## config.mk

```make
export PLATFORM = ihp-sg13g2
export DESIGN_NAME = program_loader
export DESIGN_NICKNAME = d
export VERILOG_FILES = /design/src/rtl/program_loader.sv
export SDC_FILE = /design/constraint.sdc
export NUM_CORES = 1
export LEC_CHECK = 0
export BUFFER_PORTS_ARGS = -buffer_cell sg13g2_buf_1
export CAP_MARGIN = 10
export CORE_ASPECT_RATIO = 0.7
export CORE_MARGIN = 35
export CORE_UTILIZATION = 58
export DETAILED_ROUTE_END_ITERATION = 8
export PLACE_DENSITY = 0.92
export SKIP_CTS_REPAIR_TIMING = 1
export SLEW_MARGIN = 0
export SYNTH_ARGS = -nofsm -noshare
export SYNTH_HDL_FRONTEND = slang
export SYNTH_SLANG_ARGS = --single-unit
```

## constraint.sdc

```tcl
create_clock -name clk -period 1.8 [get_ports clk]
set_input_delay 0.18 -clock clk [delete_from_list [all_inputs] [get_ports clk]]
set_output_delay 0.18 -clock clk [all_outputs]
set_load 0.005 [all_outputs]
```

## src/rtl/program_loader.sv

```systemverilog
// program_loader: framed byte stream (LEN_HI, LEN_LO, 4*LEN big-endian word bytes, XOR CHK) to program-memory writes; ports: start/rx_* in, rom_write_* out, cpu_halt/load_busy/load_done/load_error/words_loaded status
module program_loader #(
  parameter int DATA_WIDTH = 16,
  parameter int ROM_WIDTH  = 32,
  parameter int ROM_DEPTH  = 256
) (
  input  logic                  clk,
  input  logic                  reset,
  input  logic                  start,
  input  logic [7:0]            rx_data,
  input  logic                  rx_valid,
  output logic                  rx_ready,
  output logic                  rom_write_enable,
  output logic [DATA_WIDTH-1:0] rom_write_addr,
  output logic [ROM_WIDTH-1:0]  rom_write_data,
  output logic                  cpu_halt,
  output logic                  load_busy,
  output logic                  load_done,
  output logic                  load_error,
  output logic [DATA_WIDTH-1:0] words_loaded
);
  typedef enum logic [2:0] {IDLE, LEN_HI, LEN_LO, WORD, CHECK, DONE, ERROR} state_t;
  localparam logic [DATA_WIDTH:0] DEPTH = ROM_DEPTH[DATA_WIDTH:0];
  state_t                state_q, state_d;
  logic [DATA_WIDTH-1:0] len_q, len_d, cnt_q, cnt_d, waddr_q, waddr_d;
  logic [ROM_WIDTH-9:0]  buf_q, buf_d;
  logic [ROM_WIDTH-1:0]  wdata_q, wdata_d;
  logic [7:0]            chk_q, chk_d;
  logic [1:0]            idx_q, idx_d;
  logic                  we_q, we_d, rdy_q, halt_q, done_q, err_q, acc;
  assign acc = rx_valid && rdy_q;
  always_comb begin
    state_d = state_q;
    len_d   = len_q;
    cnt_d   = cnt_q;
    chk_d   = chk_q;
    idx_d   = idx_q;
    buf_d   = buf_q;
    we_d    = 1'b0;
    waddr_d = waddr_q;
    wdata_d = wdata_q;
    case (state_q)
      IDLE, DONE, ERROR: if (start) begin
        state_d = LEN_HI;
        len_d   = '0;
        cnt_d   = '0;
        chk_d   = '0;
        idx_d   = '0;
      end
      LEN_HI: if (acc) begin
        state_d = LEN_LO;
        len_d   = {len_q[DATA_WIDTH-9:0], rx_data};
        chk_d   = chk_q ^ rx_data;
      end
      LEN_LO: if (acc) begin
        len_d   = {len_q[DATA_WIDTH-9:0], rx_data};
        chk_d   = chk_q ^ rx_data;
        state_d = ({1'b0, len_d} > DEPTH) ? ERROR : (len_d == '0) ? CHECK : WORD;
      end
      WORD: if (acc) begin
        chk_d = chk_q ^ rx_data;
        buf_d = {buf_q[ROM_WIDTH-17:0], rx_data};
        idx_d = idx_q + 2'd1;
        if (idx_q == 2'd3) begin
          we_d    = 1'b1;
          waddr_d = cnt_q;
          wdata_d = {buf_q, rx_data};
          cnt_d   = cnt_q + DATA_WIDTH'(1);
          state_d = (cnt_d == len_q) ? CHECK : WORD;
        end
      end
      CHECK: if (acc) state_d = (rx_data == chk_q) ? DONE : ERROR;
      default: state_d = IDLE;
    endcase
  end
  always_ff @(posedge clk) begin
    if (reset) begin
      state_q <= IDLE;
      len_q   <= '0;
      cnt_q   <= '0;
      chk_q   <= '0;
      idx_q   <= '0;
      buf_q   <= '0;
      we_q    <= 1'b0;
      waddr_q <= '0;
      wdata_q <= '0;
      rdy_q   <= 1'b0;
      halt_q  <= 1'b0;
      done_q  <= 1'b0;
      err_q   <= 1'b0;
    end else begin
      state_q <= state_d;
      len_q   <= len_d;
      cnt_q   <= cnt_d;
      chk_q   <= chk_d;
      idx_q   <= idx_d;
      buf_q   <= buf_d;
      we_q    <= we_d;
      waddr_q <= waddr_d;
      wdata_q <= wdata_d;
      rdy_q   <= state_d inside {LEN_HI, LEN_LO, WORD, CHECK};
      halt_q  <= state_d inside {LEN_HI, LEN_LO, WORD, CHECK, ERROR};
      done_q  <= state_d == DONE;
      err_q   <= state_d == ERROR;
    end
  end
  assign rx_ready         = rdy_q;
  assign load_busy        = rdy_q;
  assign cpu_halt         = halt_q;
  assign load_done        = done_q;
  assign load_error       = err_q;
  assign rom_write_enable = we_q;
  assign rom_write_addr   = waddr_q;
  assign rom_write_data   = wdata_q;
  assign words_loaded     = cnt_q;
endmodule

```

# ---- Word level (Yosys, flattened, before mapping)
# Index checks and enable logic that the tools add are counted.
# Widths: inputs -> output; s select.
dict set report word_totals {
  in_bits 12
  elab_cells 81
  ff_bits 122
}
dict set report classes {
  n_bitwise 3
  magnitude_cmp 1
  n_eq_ne 20
  reduce_logical 18
  mux 24
  addsub 2
}
# cell count
set ops {}
lappend ops {{$mux 16} 4}
lappend ops {{$pmux 16 s2} 2}
lappend ops {{$mux 3} 9}
lappend ops {{$eq 3x3->1 const B} 6}
lappend ops {{$add 16x1->16 const B} 1}
lappend ops {{$eq 16x16->1} 1}
lappend ops {{$gt 16x9->1 const B} 1}
lappend ops {{$logic_not 16->1} 1}
lappend ops {{$mux 8} 2}
lappend ops {{$pmux 8 s2} 1}
lappend ops {{$pmux 3 s5} 1}
lappend ops {{$eq 3x2->1 const B} 4}
lappend ops {{$reduce_and 3->1} 4}
lappend ops {{$reduce_or 3->1} 3}
lappend ops {{$eq 8x8->1} 1}
lappend ops {{$xor 8x8->8} 1}
lappend ops {{$eq 3x1->1 const B} 2}
lappend ops {{$mux 2} 3}
lappend ops {{$ne 2x2->1 const B} 3}
lappend ops {{$reduce_bool 2->1} 3}
lappend ops {{$reduce_bool 5->1} 1}
lappend ops {{$ne 2x1->1 const B} 2}
lappend ops {{$pmux 2 s2} 1}
lappend ops {{$reduce_and 4->1} 1}
lappend ops {{9 further kinds} 10}

# ---- Depth between registers and ports, before layout
# Gate-level depths: netlist (run 1).
dict set report depth {
  word_depth 8
  ltp_mapped 11
  ltp_nobuf 8
}

# ---- Least setup slack after synthesis (run 1)
# Ideal clock, no wire load.
dict set report synth_timing {
  path_type {register -> register}
  from {reg cnt_q[3] (netlist: words_loaded[3])}
  to {reg state_q[2]}
  path_slack_ns 0.328
  arrival_time_ns 1.347
  path_stages_with_launch 11
  setup_ns 0.125
  synth_period_minus_slack_ns 1.472
  path_cell_list {dfrbpq_1 buf_8 nand4_1 buf_4 buf_8 nor3_1 xnor2_1 nor4_1 nand4_1 o21ai_1 nor2b_1}
}
dict set report synth_between {
  elab_chain_len 6
}
# element line
set synth_lines {}
lappend synth_lines {{start, declared} 25} ;# logic [DATA_WIDTH-1:0] len_q, len_d, cnt_q, cnt_d, waddr_q, waddr_d;
lappend synth_lines {{start signal, assigned} 94} ;# cnt_q <= cnt_d;
lappend synth_lines {{$add 16x1->16} 68} ;# cnt_d = cnt_q + DATA_WIDTH'(1);
lappend synth_lines {{$eq 16x16->1} 69} ;# state_d = (cnt_d == len_q) ? CHECK : WORD;
lappend synth_lines {{$mux 3} 69}
lappend synth_lines {{$mux 3} 64} ;# if (idx_q == 2'd3) begin
lappend synth_lines {{$mux 3} 60} ;# WORD: if (acc) begin
lappend synth_lines {{$pmux 3 s5} 42} ;# case (state_q)
lappend synth_lines {{end signal, assigned} 92} ;# state_q <= state_d;
lappend synth_lines {{end, declared} 24} ;# state_t state_q, state_d;
# No other way between the ends.
# A chain may end at the register's enable or synchronous reset.

# ---- Worst setup path after layout (run 1)
dict set report layout_timing {
  from {reg cnt_q[1] (netlist: words_loaded[1])}
  to {reg state_q[2]}
}
# Same word-level chain as after synthesis.

==> flow_metrics.env, run 1 <==
export IMPL_finalNetCount=996
export IMPL_slew_headroom_pct=85.5
export IMPL_grt_pass1_vias=5928
export IMPL_synth_seq_cells=122
export IMPL_clock_sinks=122
export IMPL_grt_ovfl_total=0
export IMPL_worstSetupPathType="flop to flop"
export IMPL_stdcell_area_sq_um=14400
export IMPL_drv_slew=0
export IMPL_die_h_microns=188
export IMPL_cts_max_level=5
export IMPL_use_metal2_pct=18.8
export IMPL_core_region_area_sq_um=19100
export IMPL_synth_top_cells_by_count="nand2_1 (180), dfrbpq_1 (122), a21oi_1 (103)"
export IMPL_reg2reg_depth=8
export IMPL_clockBufferDepth=3
export IMPL_period_share_pct=93.2
export IMPL_routabilityCongestion=0.537
export IMPL_placed_area_sq_um=12800
export IMPL_clockRootBuffer="buf_8"
export IMPL_cp_endpoint="state_q[2]"
export IMPL_vdd_drop_max_v=0.00940
export IMPL_setup_worst_path_start_class="flop"
export IMPL_ys_seq_area_share_pct=51.9
export IMPL_synth_area_leaders="dfrbpq_1 (52%), nand2_1 (11%), a21oi_1 (8.1%), o21ai_1 (3.5%), buf_1 (2.5%)"
export IMPL_grt_busiest_layer="Metal2"
export IMPL_synth_xor_area_share_pct=3.15
export IMPL_drc=0
export IMPL_first_pass_iters=5
export IMPL_initial_core_util_pct=60.5
export IMPL_wl_microns=26400
export IMPL_synth_comb_area_leader="simple AND/OR/NAND/NOR gates"
export IMPL_synthFlopType="dfrbpq_1"
export IMPL_finalSetupViolations=0
export IMPL_cts_buffers=49
export IMPL_grt_max_degree=17
export IMPL_crit_start="words_loaded[1]"
export IMPL_ys_types=36
export IMPL_num_vias=5931
export IMPL_synth_compound_area_share_pct=13.2
export IMPL_wl_per_cell_microns=26.7
export IMPL_drt_iter0_drc=393
export IMPL_holdWs_ns=0.0383
export IMPL_min_path_cells=2
export IMPL_outcome="finished, violations left"
export IMPL_tns_ns=0
export IMPL_cp_max_fo=8
export IMPL_violations="max-fanout violations"
export IMPL_viasPerCell=6.00
export IMPL_hold_violations=0
export IMPL_cts_tree="built"
export IMPL_synth_top_cell_area_share_pct=51.9
export IMPL_maxCapViolations=0
export IMPL_arrival_ns=1.92
export IMPL_rrSetupSlack_ns=0.12
export IMPL_period_needed_ns=1.68
export IMPL_dp_slack_ns=0.173
export IMPL_grtUsageTotal_pct=7.68
export IMPL_hold_class="primary input to flop"
export IMPL_dp_hpwl_microns=18800
export IMPL_use_metal4_pct=0.425
export IMPL_yosysMostFrequentCell="nand2_1"
export IMPL_syn_to_final_growth_pct=24.8
export IMPL_power_density_nw_per_um2=533
export IMPL_worst_setup_path_end_kind="flop"
export IMPL_placementRows=30
export IMPL_synthMuxAreaShare_pct=1.26
export IMPL_antenna_left=0
export IMPL_grt_pass1_wl_microns=40900
export IMPL_tap_cells=0
export IMPL_clock_latency_ns=0.37
export IMPL_antenna_found_initial=0
export IMPL_metal3_usage_pct=12.3
export IMPL_fmax_mhz=596
export IMPL_synthSimpleGateAreaFrac_pct=23.5
export IMPL_ios=82
export IMPL_die_area_sq_um=44800
export IMPL_layout_drive_gt1_share_pct=7.09
export IMPL_r2r_end="state_q[2]"
export IMPL_n_antenna_cell=0
export IMPL_rsz0062_at_grt="false"
export IMPL_avgSynthCellArea_sq_um=15.9
export IMPL_worstMarginPinSlew_ns=0.364
export IMPL_timing_rr_start="words_loaded[1]"
export IMPL_yosys_area_top_type="dfrbpq_1"
export IMPL_clk_transition_reported_paths_ns=0.03
export IMPL_worst_slack_ns=0.123
export IMPL_synth_yosys_warnings=1
export IMPL_portBuffers=81
export IMPL_leakagePower_nw=394
export IMPL_crit_required_ns=2.05
export IMPL_syn_inst=726
export IMPL_synth_area_sq_um=11500
export IMPL_die_width_microns=238
export IMPL_fin_skew_ns=0.0160
export IMPL_drv_fanout=1
==> how the worst min path moves through the flow <==
stage                                  start                 end  slack (ns)
after global routing                   reset     words_loaded[0]       0.004
after CTS                              reset     words_loaded[0]        0.02
final                                  reset     words_loaded[0]        0.04
after floorplan                     idx_q[1]            idx_q[1]        0.27
after detailed placement  rom_write_data[18]  rom_write_data[18]        0.29
after global placement    rom_write_addr[12]  rom_write_addr[12]        0.28
==> layout by cell type (no fill, tap or decap), types with 3 or more instances in the layout <==
master and count:
dfrbpq_1 121, inv_1 15, tiehi 122, nor2_1 31, nor3_1 8, buf_2 7, and3_1 3, buf_1 148
o21ai_1 44, xnor2_1 12, mux2_1 8, nor2_2 3, nand2_1 180, nand3_1 27, nor4_1 13, nand4_1 10
and4_1 3, buf_16 16, a21oi_1 103, buf_8 35, or2_1 3, a22oi_1 13, nand2b_1 7, and2_1 9
xor2_1 13, nor2b_1 17
==> registers in the layout, summed over array words and instances, names as in the netlist, 2 cells and up <==
signal          flops
chk_q               8
idx_q               2
rom_write_data     32
words_loaded       16
rom_write_addr     16
buf_q              24
state_q             3
len_q              16
==> critical path, stage by stage (launching register included) <==
cell and delay (ns):
dfrbpq_2 0.23, nand4_1 0.15, buf_2 0.17, nor4_1 0.21, mux2_1 0.21, nor2_1 0.12, nand4_1 0.17, o21ai_1 0.18
nor2b_1 0.13
==> area by class of cell <==
| type | count | area [sq um] |
|---|---|---|
| Multi-Input combinational cell | 522 | 4740 |
| Clock inverter | 6 | 32.7 |
| Fill cell | 765 | 4670 |
| Sequential cell | 122 | 5980 |
| Inverter | 10 | 59.9 |
| Tie cell | 122 | 885 |
| Clock buffer | 49 | 1500 |
| Timing Repair Buffer | 157 | 1180 |
==> metrics by stage <==
stage	utilization [%]	cells	total power [mW]
CTS	75.4	986	7.67
global route	75.5	988	7.84
detailed placement	67.3	931	3.98
global placement	67.3	931	3.98
finish	75.5	988	7.67
floorplan	-	847	3.94
==> routing by layer <==
metal / share of wire (%) / wire length, microns / vias up
Metal1: - / - / 2926
Metal2: 50 / 13100 / 2697
Metal3: 44 / 11700 / 302
Metal4: 6.0 / 1590 / 6
Metal5: 0.13 / 34 / -
==> cell families after synthesis <==
family	Yosys count
and+or+nand+nor	326
AOI/OAI and AO/OA	163
other	1
muxes	8
xor gates and xnor gates	25
DFF	122
buffers and inverters	81
==> power breakdown <==
group          total (mW)  switching, mW  internal, mW
logic               0.253          0.182        0.0717
registers            3.72         0.0188          3.71
clock network        3.69           1.05          2.64
Note: power is estimated with default switching activity, not from simulation.
==> run 2: changes to the inputs <==
CORE_UTILIZATION = 63   (was 58)
PLACE_DENSITY = 0.95   (was 0.92)
clock period = 1.93 ns   (was 1.8 ns; I/O delays follow)
==> run 2 against run 1 <==
Against the previous run:
- largest power group is now the clock network
- the run still ends with max-fanout violations unresolved
- non-clock buffer count did not move
- via count rose by 6.6%
- highest routed layer unchanged
- routed wire length rose by 13%
==> flow_metrics.env, run 2 (synthesized netlist as in run 1, its figures left out) <==
export IMPL_drt_iter0_drc=609
export IMPL_layout_drive_gt1_share_pct=5.97
export IMPL_dp_hpwl_microns=18300
export IMPL_num_vias=6323
export IMPL_die_width_microns=232
export IMPL_clockBufferDepth=3
export IMPL_hold_violations=0
export IMPL_ios=82
export IMPL_outcome="finished, violations left"
export IMPL_first_pass_iters=5
export IMPL_holdCritStartpoint="rx_data[6]"
export IMPL_wl_microns=29700
export IMPL_fin_skew_ns=0.0102
export IMPL_cts_max_level=5
export IMPL_critical_path_cell_chain="nand4_1 -> buf_1 -> nor4_1 -> or4_1 -> mux2_1 -> nand4_1 -> o21ai_1 -> a21oi_1"
export IMPL_arrival_ns=2.10
export IMPL_worstSetupPathType="flop to flop"
export IMPL_power_density_nw_per_um2=503
export IMPL_cts_tree="built"
export IMPL_drv_fanout=1
export IMPL_fillCellCount=626
export IMPL_initial_core_util_pct=65.2
export IMPL_holdWs_ns=0.116
export IMPL_vdd_drop_max_v=0.0126
export IMPL_antenna_left=0
export IMPL_antenna_found_initial=0
export IMPL_worstMarginPinSlew_ns=0.538
export IMPL_cts_buffers=49
export IMPL_r2r_end="state_q[1]"
export IMPL_viasPerCell=6.40
export IMPL_portBuffers=81
export IMPL_slew_headroom_pct=78.6
export IMPL_wl_per_cell_microns=30.0
export IMPL_tap_cells=0
export IMPL_routabilityCongestion=0.533
export IMPL_maxCapViolations=0
export IMPL_die_h_microns=183
export IMPL_grt_max_degree=17
export IMPL_drv_slew=0
export IMPL_period_share_pct=96.6
export IMPL_fmax_mhz=536
export IMPL_final_common_cell="nand2_1"
export IMPL_clock_sinks=122
export IMPL_placementRows=29
export IMPL_n_antenna_cell=0
export IMPL_finalSetupViolations=0
export IMPL_worst_setup_path_end_kind="flop"
export IMPL_clock_latency_ns=0.37
export IMPL_grt_ovfl_total=0
export IMPL_grtUsageTotal_pct=9.09
export IMPL_crit_required_ns=2.17
export IMPL_violations="max-fanout violations"
export IMPL_setup_worst_path_start_class="flop"
export IMPL_critPathSlowestCell="nand4_1"
export IMPL_largest_reg_flops=32
export IMPL_timing_rr_start="words_loaded[1]"
export IMPL_leakagePower_nw=316
export IMPL_cp_max_fo=8
export IMPL_rrSetupSlack_ns=0.07
export IMPL_grt_pass1_vias=6163
export IMPL_grt_pass1_wl_microns=45100
export IMPL_hold_class="primary input to flop"
export IMPL_clk_transition_reported_paths_ns=0.03
export IMPL_reg2reg_depth=8
export IMPL_min_path_cells=3
export IMPL_path_common_cell="nand4_1"
export IMPL_core_region_area_sq_um=17700
export IMPL_drc=0
export IMPL_hold_end="buf_q[6]"
export IMPL_period_needed_ns=1.86
export IMPL_final_cell_mix="nand2_1 (180), buf_1 (157), dfrbpq_1 (122), tiehi (122), a21oi_1 (103)"
export IMPL_utilization_pct=81.0
export IMPL_syn_to_final_growth_pct=24.3
export IMPL_slowest_delay_ns=0.28
export IMPL_die_area_sq_um=42400
export IMPL_finalNetCount=996
export IMPL_clockRootBuffer="buf_8"
==> run 2: cell type report <==
type | count | area [sq um] | area share (%)
Clock buffer | 49 | 1500 | 10.5
Clock inverter | 6 | 32.7 | 0.228
Inverter | 10 | 59.9 | 0.418
Multi-Input combinational cell | 522 | 4730 | 33.0
Sequential cell | 122 | 5980 | 41.7
Tie cell | 122 | 885 | 6.18
Timing Repair Buffer | 157 | 1140 | 7.95
==> run 2: how the worst max path moves through the flow <==
stage | startpoint | to
final | words_loaded[1] | state_q[1]
after global routing | words_loaded[1] | state_q[2]
after CTS | words_loaded[1] | state_q[2]
after detailed placement | words_loaded[1] | state_q[0]
after global placement | words_loaded[3] | state_q[0]
after floorplan | words_loaded[3] | state_q[2]
==> run 2: worst max-delay path, delay by kind of cell (launching register included) <==
family | cells | cell delay (ns)
flip-flops | 1 | 0.27
AND/OR/NAND/NOR | 4 | 0.85
buffers and inverters | 1 | 0.18
AO/OA/AOI/OAI | 2 | 0.32
multiplexers | 1 | 0.11
==> run 2: metal layers <==
layer	wire (microns)	vias to the layer above	track usage [%]
Metal2	14300	2923	23.1
Metal1	-	2936	-
Metal5	96	-	0
Metal4	2800	24	0.990
Metal3	12500	440	13.4
==> run 2: metrics by stage <==
| step | power (mW) | cell area (sq um) | setup slack, ns | TNS [ns] | cells |
|---|---|---|---|---|---|
| after floorplan | 3.67 | 12400 | 0.458 | 0 | 847 |
| after global placement | 3.71 | 12800 | 0.242 | 0 | 930 |
| after detailed placement | 3.71 | 12800 | 0.172 | 0 | 930 |
| after CTS | 7.18 | 14300 | -0.00759 | -0.00759 | 985 |
| after global routing | 7.35 | 14300 | -0.0378 | -0.0514 | 988 |
| final | 7.20 | 14300 | 0.0659 | 0 | 988 |
==> run 2: where the power goes <==
group	internal, mW	switching, mW
Sequential	3.46	0.0178
Combinational	0.0657	0.172
Clock	2.46	1.03
Total	5.98	1.22
==> run 3: changes to the inputs <==
CAP_MARGIN = 20   (was 10)
CORE_ASPECT_RATIO = not set   (was 0.7)
CORE_UTILIZATION = 30   (was 63)
PLACE_DENSITY = 0.57   (was 0.95)
==> run 3 against run 2 <==
Against the previous run:
- the run still ends with max-fanout violations unresolved
- first-iteration DRC count down 71%
- total power is 0.82% lower
- worst hold slack better by 0.0011 ns
- maximum frequency grew 9.5%
==> flow_metrics.env, run 3 (synthesized netlist as in run 1, its figures left out) <==
export IMPL_outcome="finished, violations left"
export IMPL_violations="max-fanout violations"
export IMPL_finalPower_mw=7.14
export IMPL_leakagePower_nw=1520
export IMPL_clockBufferDepth=3
export IMPL_largest_reg_flops=32
export IMPL_holdWs_ns=0.117
export IMPL_clock_sinks=122
export IMPL_cp_max_fo=8
export IMPL_drc=0
export IMPL_worstMarginPinSlew_ns=0.514
export IMPL_drv_fanout=1
export IMPL_wl_microns=24800
export IMPL_crit_required_ns=2.16
export IMPL_worst_setup_path_end_kind="flop"
export IMPL_slowest_delay_ns=0.25
export IMPL_worstSetupPathType="flop to flop"
export IMPL_hold_violations=0
export IMPL_path_buf_inv=2
export IMPL_critPathSlowestCell="dfrbpq_1"
export IMPL_switching_share_pct=16.2
export IMPL_vdd_drop_max_v=0.00916
export IMPL_grt_ovfl_total=0
export IMPL_setup_worst_path_start_class="flop"
export IMPL_portBuffers=81
export IMPL_clk_transition_reported_paths_ns=0.03
export IMPL_grtUsageTotal_pct=4.69
export IMPL_antenna_left=0
export IMPL_first_pass_iters=4
export IMPL_grt_max_degree=17
export IMPL_tns_ns=0
export IMPL_post_place_cells=933
export IMPL_die_width_microns=266
export IMPL_cts_max_level=5
export IMPL_final_common_cell="nand2_1"
export IMPL_stdcell_count=988
export IMPL_utilization_pct=38.0
export IMPL_clockRootBuffer="buf_8"
export IMPL_r2r_end="state_q[0]"
export IMPL_dp_hpwl_microns=19400
export IMPL_grt_pass1_vias=5570
export IMPL_core_region_area_sq_um=37800
export IMPL_fmax_mhz=588
export IMPL_antenna_found_initial=0
export IMPL_fin_skew_ns=0.0126
export IMPL_maxCapViolations=0
export IMPL_period_share_pct=88.2
export IMPL_period_needed_ns=1.70
export IMPL_grt_pass1_wl_microns=37700
export IMPL_cts_tree="built"
export IMPL_ios=82
export IMPL_timing_rr_start="words_loaded[3]"
export IMPL_power_frac_clock_pct=48.2
export IMPL_die_area_sq_um=70800
export IMPL_arrival_ns=1.93
export IMPL_min_path_cells=3
export IMPL_worst_slack_ns=0.228
export IMPL_finalSetupViolations=0
export IMPL_syn_to_final_growth_pct=24.4
export IMPL_p_int_mw=5.98
export IMPL_die_h_microns=266
export IMPL_slew_headroom_pct=79.5
export IMPL_power_frac_seq_pct=48.6
export IMPL_rrSetupSlack_ns=0.23
export IMPL_reg2reg_depth=9
export IMPL_crit_family="simple AND/OR/NAND/NOR gates"
export IMPL_initial_core_util_pct=30.5
export IMPL_hold_class="primary input to flop"
export IMPL_wl_per_cell_microns=25.1
export IMPL_critical_path_cell_chain="nand4_1 -> buf_1 -> buf_1 -> nor2_1 -> and4_1 -> mux2_1 -> nand4_1 -> o21ai_1 -> a21oi_1"
export IMPL_holdCritStartpoint="rx_data[7]"
export IMPL_final_cell_mix="nand2_1 (180), buf_1 (153), dfrbpq_1 (122), tiehi (122), a21oi_1 (103)"
export IMPL_rsz0062_at_grt="false"
export IMPL_viasPerCell=5.43
export IMPL_placed_area_sq_um=12800
export IMPL_stdcell_area_sq_um=14300
export IMPL_p_sw_mw=1.16
export IMPL_dp_slack_ns=0.196
export IMPL_num_vias=5362
export IMPL_hold_end="buf_q[7]"
export IMPL_finalNetCount=996
export IMPL_clock_latency_ns=0.37
export IMPL_placementRows=51
export IMPL_drv_slew=0
export IMPL_cts_buffers=49
export IMPL_drt_iter0_drc=178
export IMPL_power_density_nw_per_um2=498
export IMPL_routabilityCongestion=0.504
export IMPL_tap_cells=0
export IMPL_power_frac_comb_pct=3.2
export IMPL_n_antenna_cell=0
export IMPL_layout_drive_gt1_share_pct=6.38
==> run 3: cell types whose count changed in the layout (fill, tap and decap cells not counted) <==
cell	previous run	this run
buf_1	157	153
buf_2	0	4
==> run 3: power by group through the flow <==
stage | Combinational (mW) | Clock, mW | Sequential, mW
final | 0.226 | 3.45 | 3.47
after global routing | 0.256 | 3.61 | 3.47
after CTS | 0.223 | 3.48 | 3.47
after detailed placement | 0.222 | 0 | 3.50
after global placement | 0.221 | 0 | 3.50
after floorplan | 0.182 | 0 | 3.49
==> run 3: routing by layer <==
layer,routed length (microns),vias to the layer above,GRT usage [%]
Metal1,-,2934,-
Metal2,12900,2368,11.1
Metal3,11500,60,7.96
Metal4,354,0,0
Metal5,0,-,0
==> run 3: area by class of cell <==
cell class / instances / area, sq um
Fill cell: 2440 / 23400
Sequential cell: 122 / 5980
Multi-Input combinational cell: 522 / 4730
Clock buffer: 49 / 1500
Timing Repair Buffer: 157 / 1150
Tie cell: 122 / 885
Inverter: 10 / 59.9
Clock inverter: 6 / 32.7
==> run 3: how the worst max path moves through the flow <==
| stage | startpoint | to | slack (ns) | depth (start not counted) |
|---|---|---|---|---|
| final | words_loaded[3] | state_q[0] | 0.23 | 9 |
| after global routing | words_loaded[3] | state_q[0] | 0.04 | 9 |
| after CTS | words_loaded[3] | state_q[0] | 0.18 | 9 |
| after detailed placement | words_loaded[3] | state_q[0] | 0.20 | 9 |
| after global placement | words_loaded[3] | state_q[2] | 0.25 | 9 |
| after floorplan | words_loaded[3] | state_q[2] | 0.46 | 10 |
==> run 3: worst reg2reg max path, stage by stage, from the launching register on <==
cell and delay, ns:
dfrbpq_1 0.25, nand4_1 0.13, buf_1 0.15, buf_1 0.17, nor2_1 0.14, and4_1 0.19
mux2_1 0.09, nand4_1 0.15, o21ai_1 0.20, a21oi_1 0.10
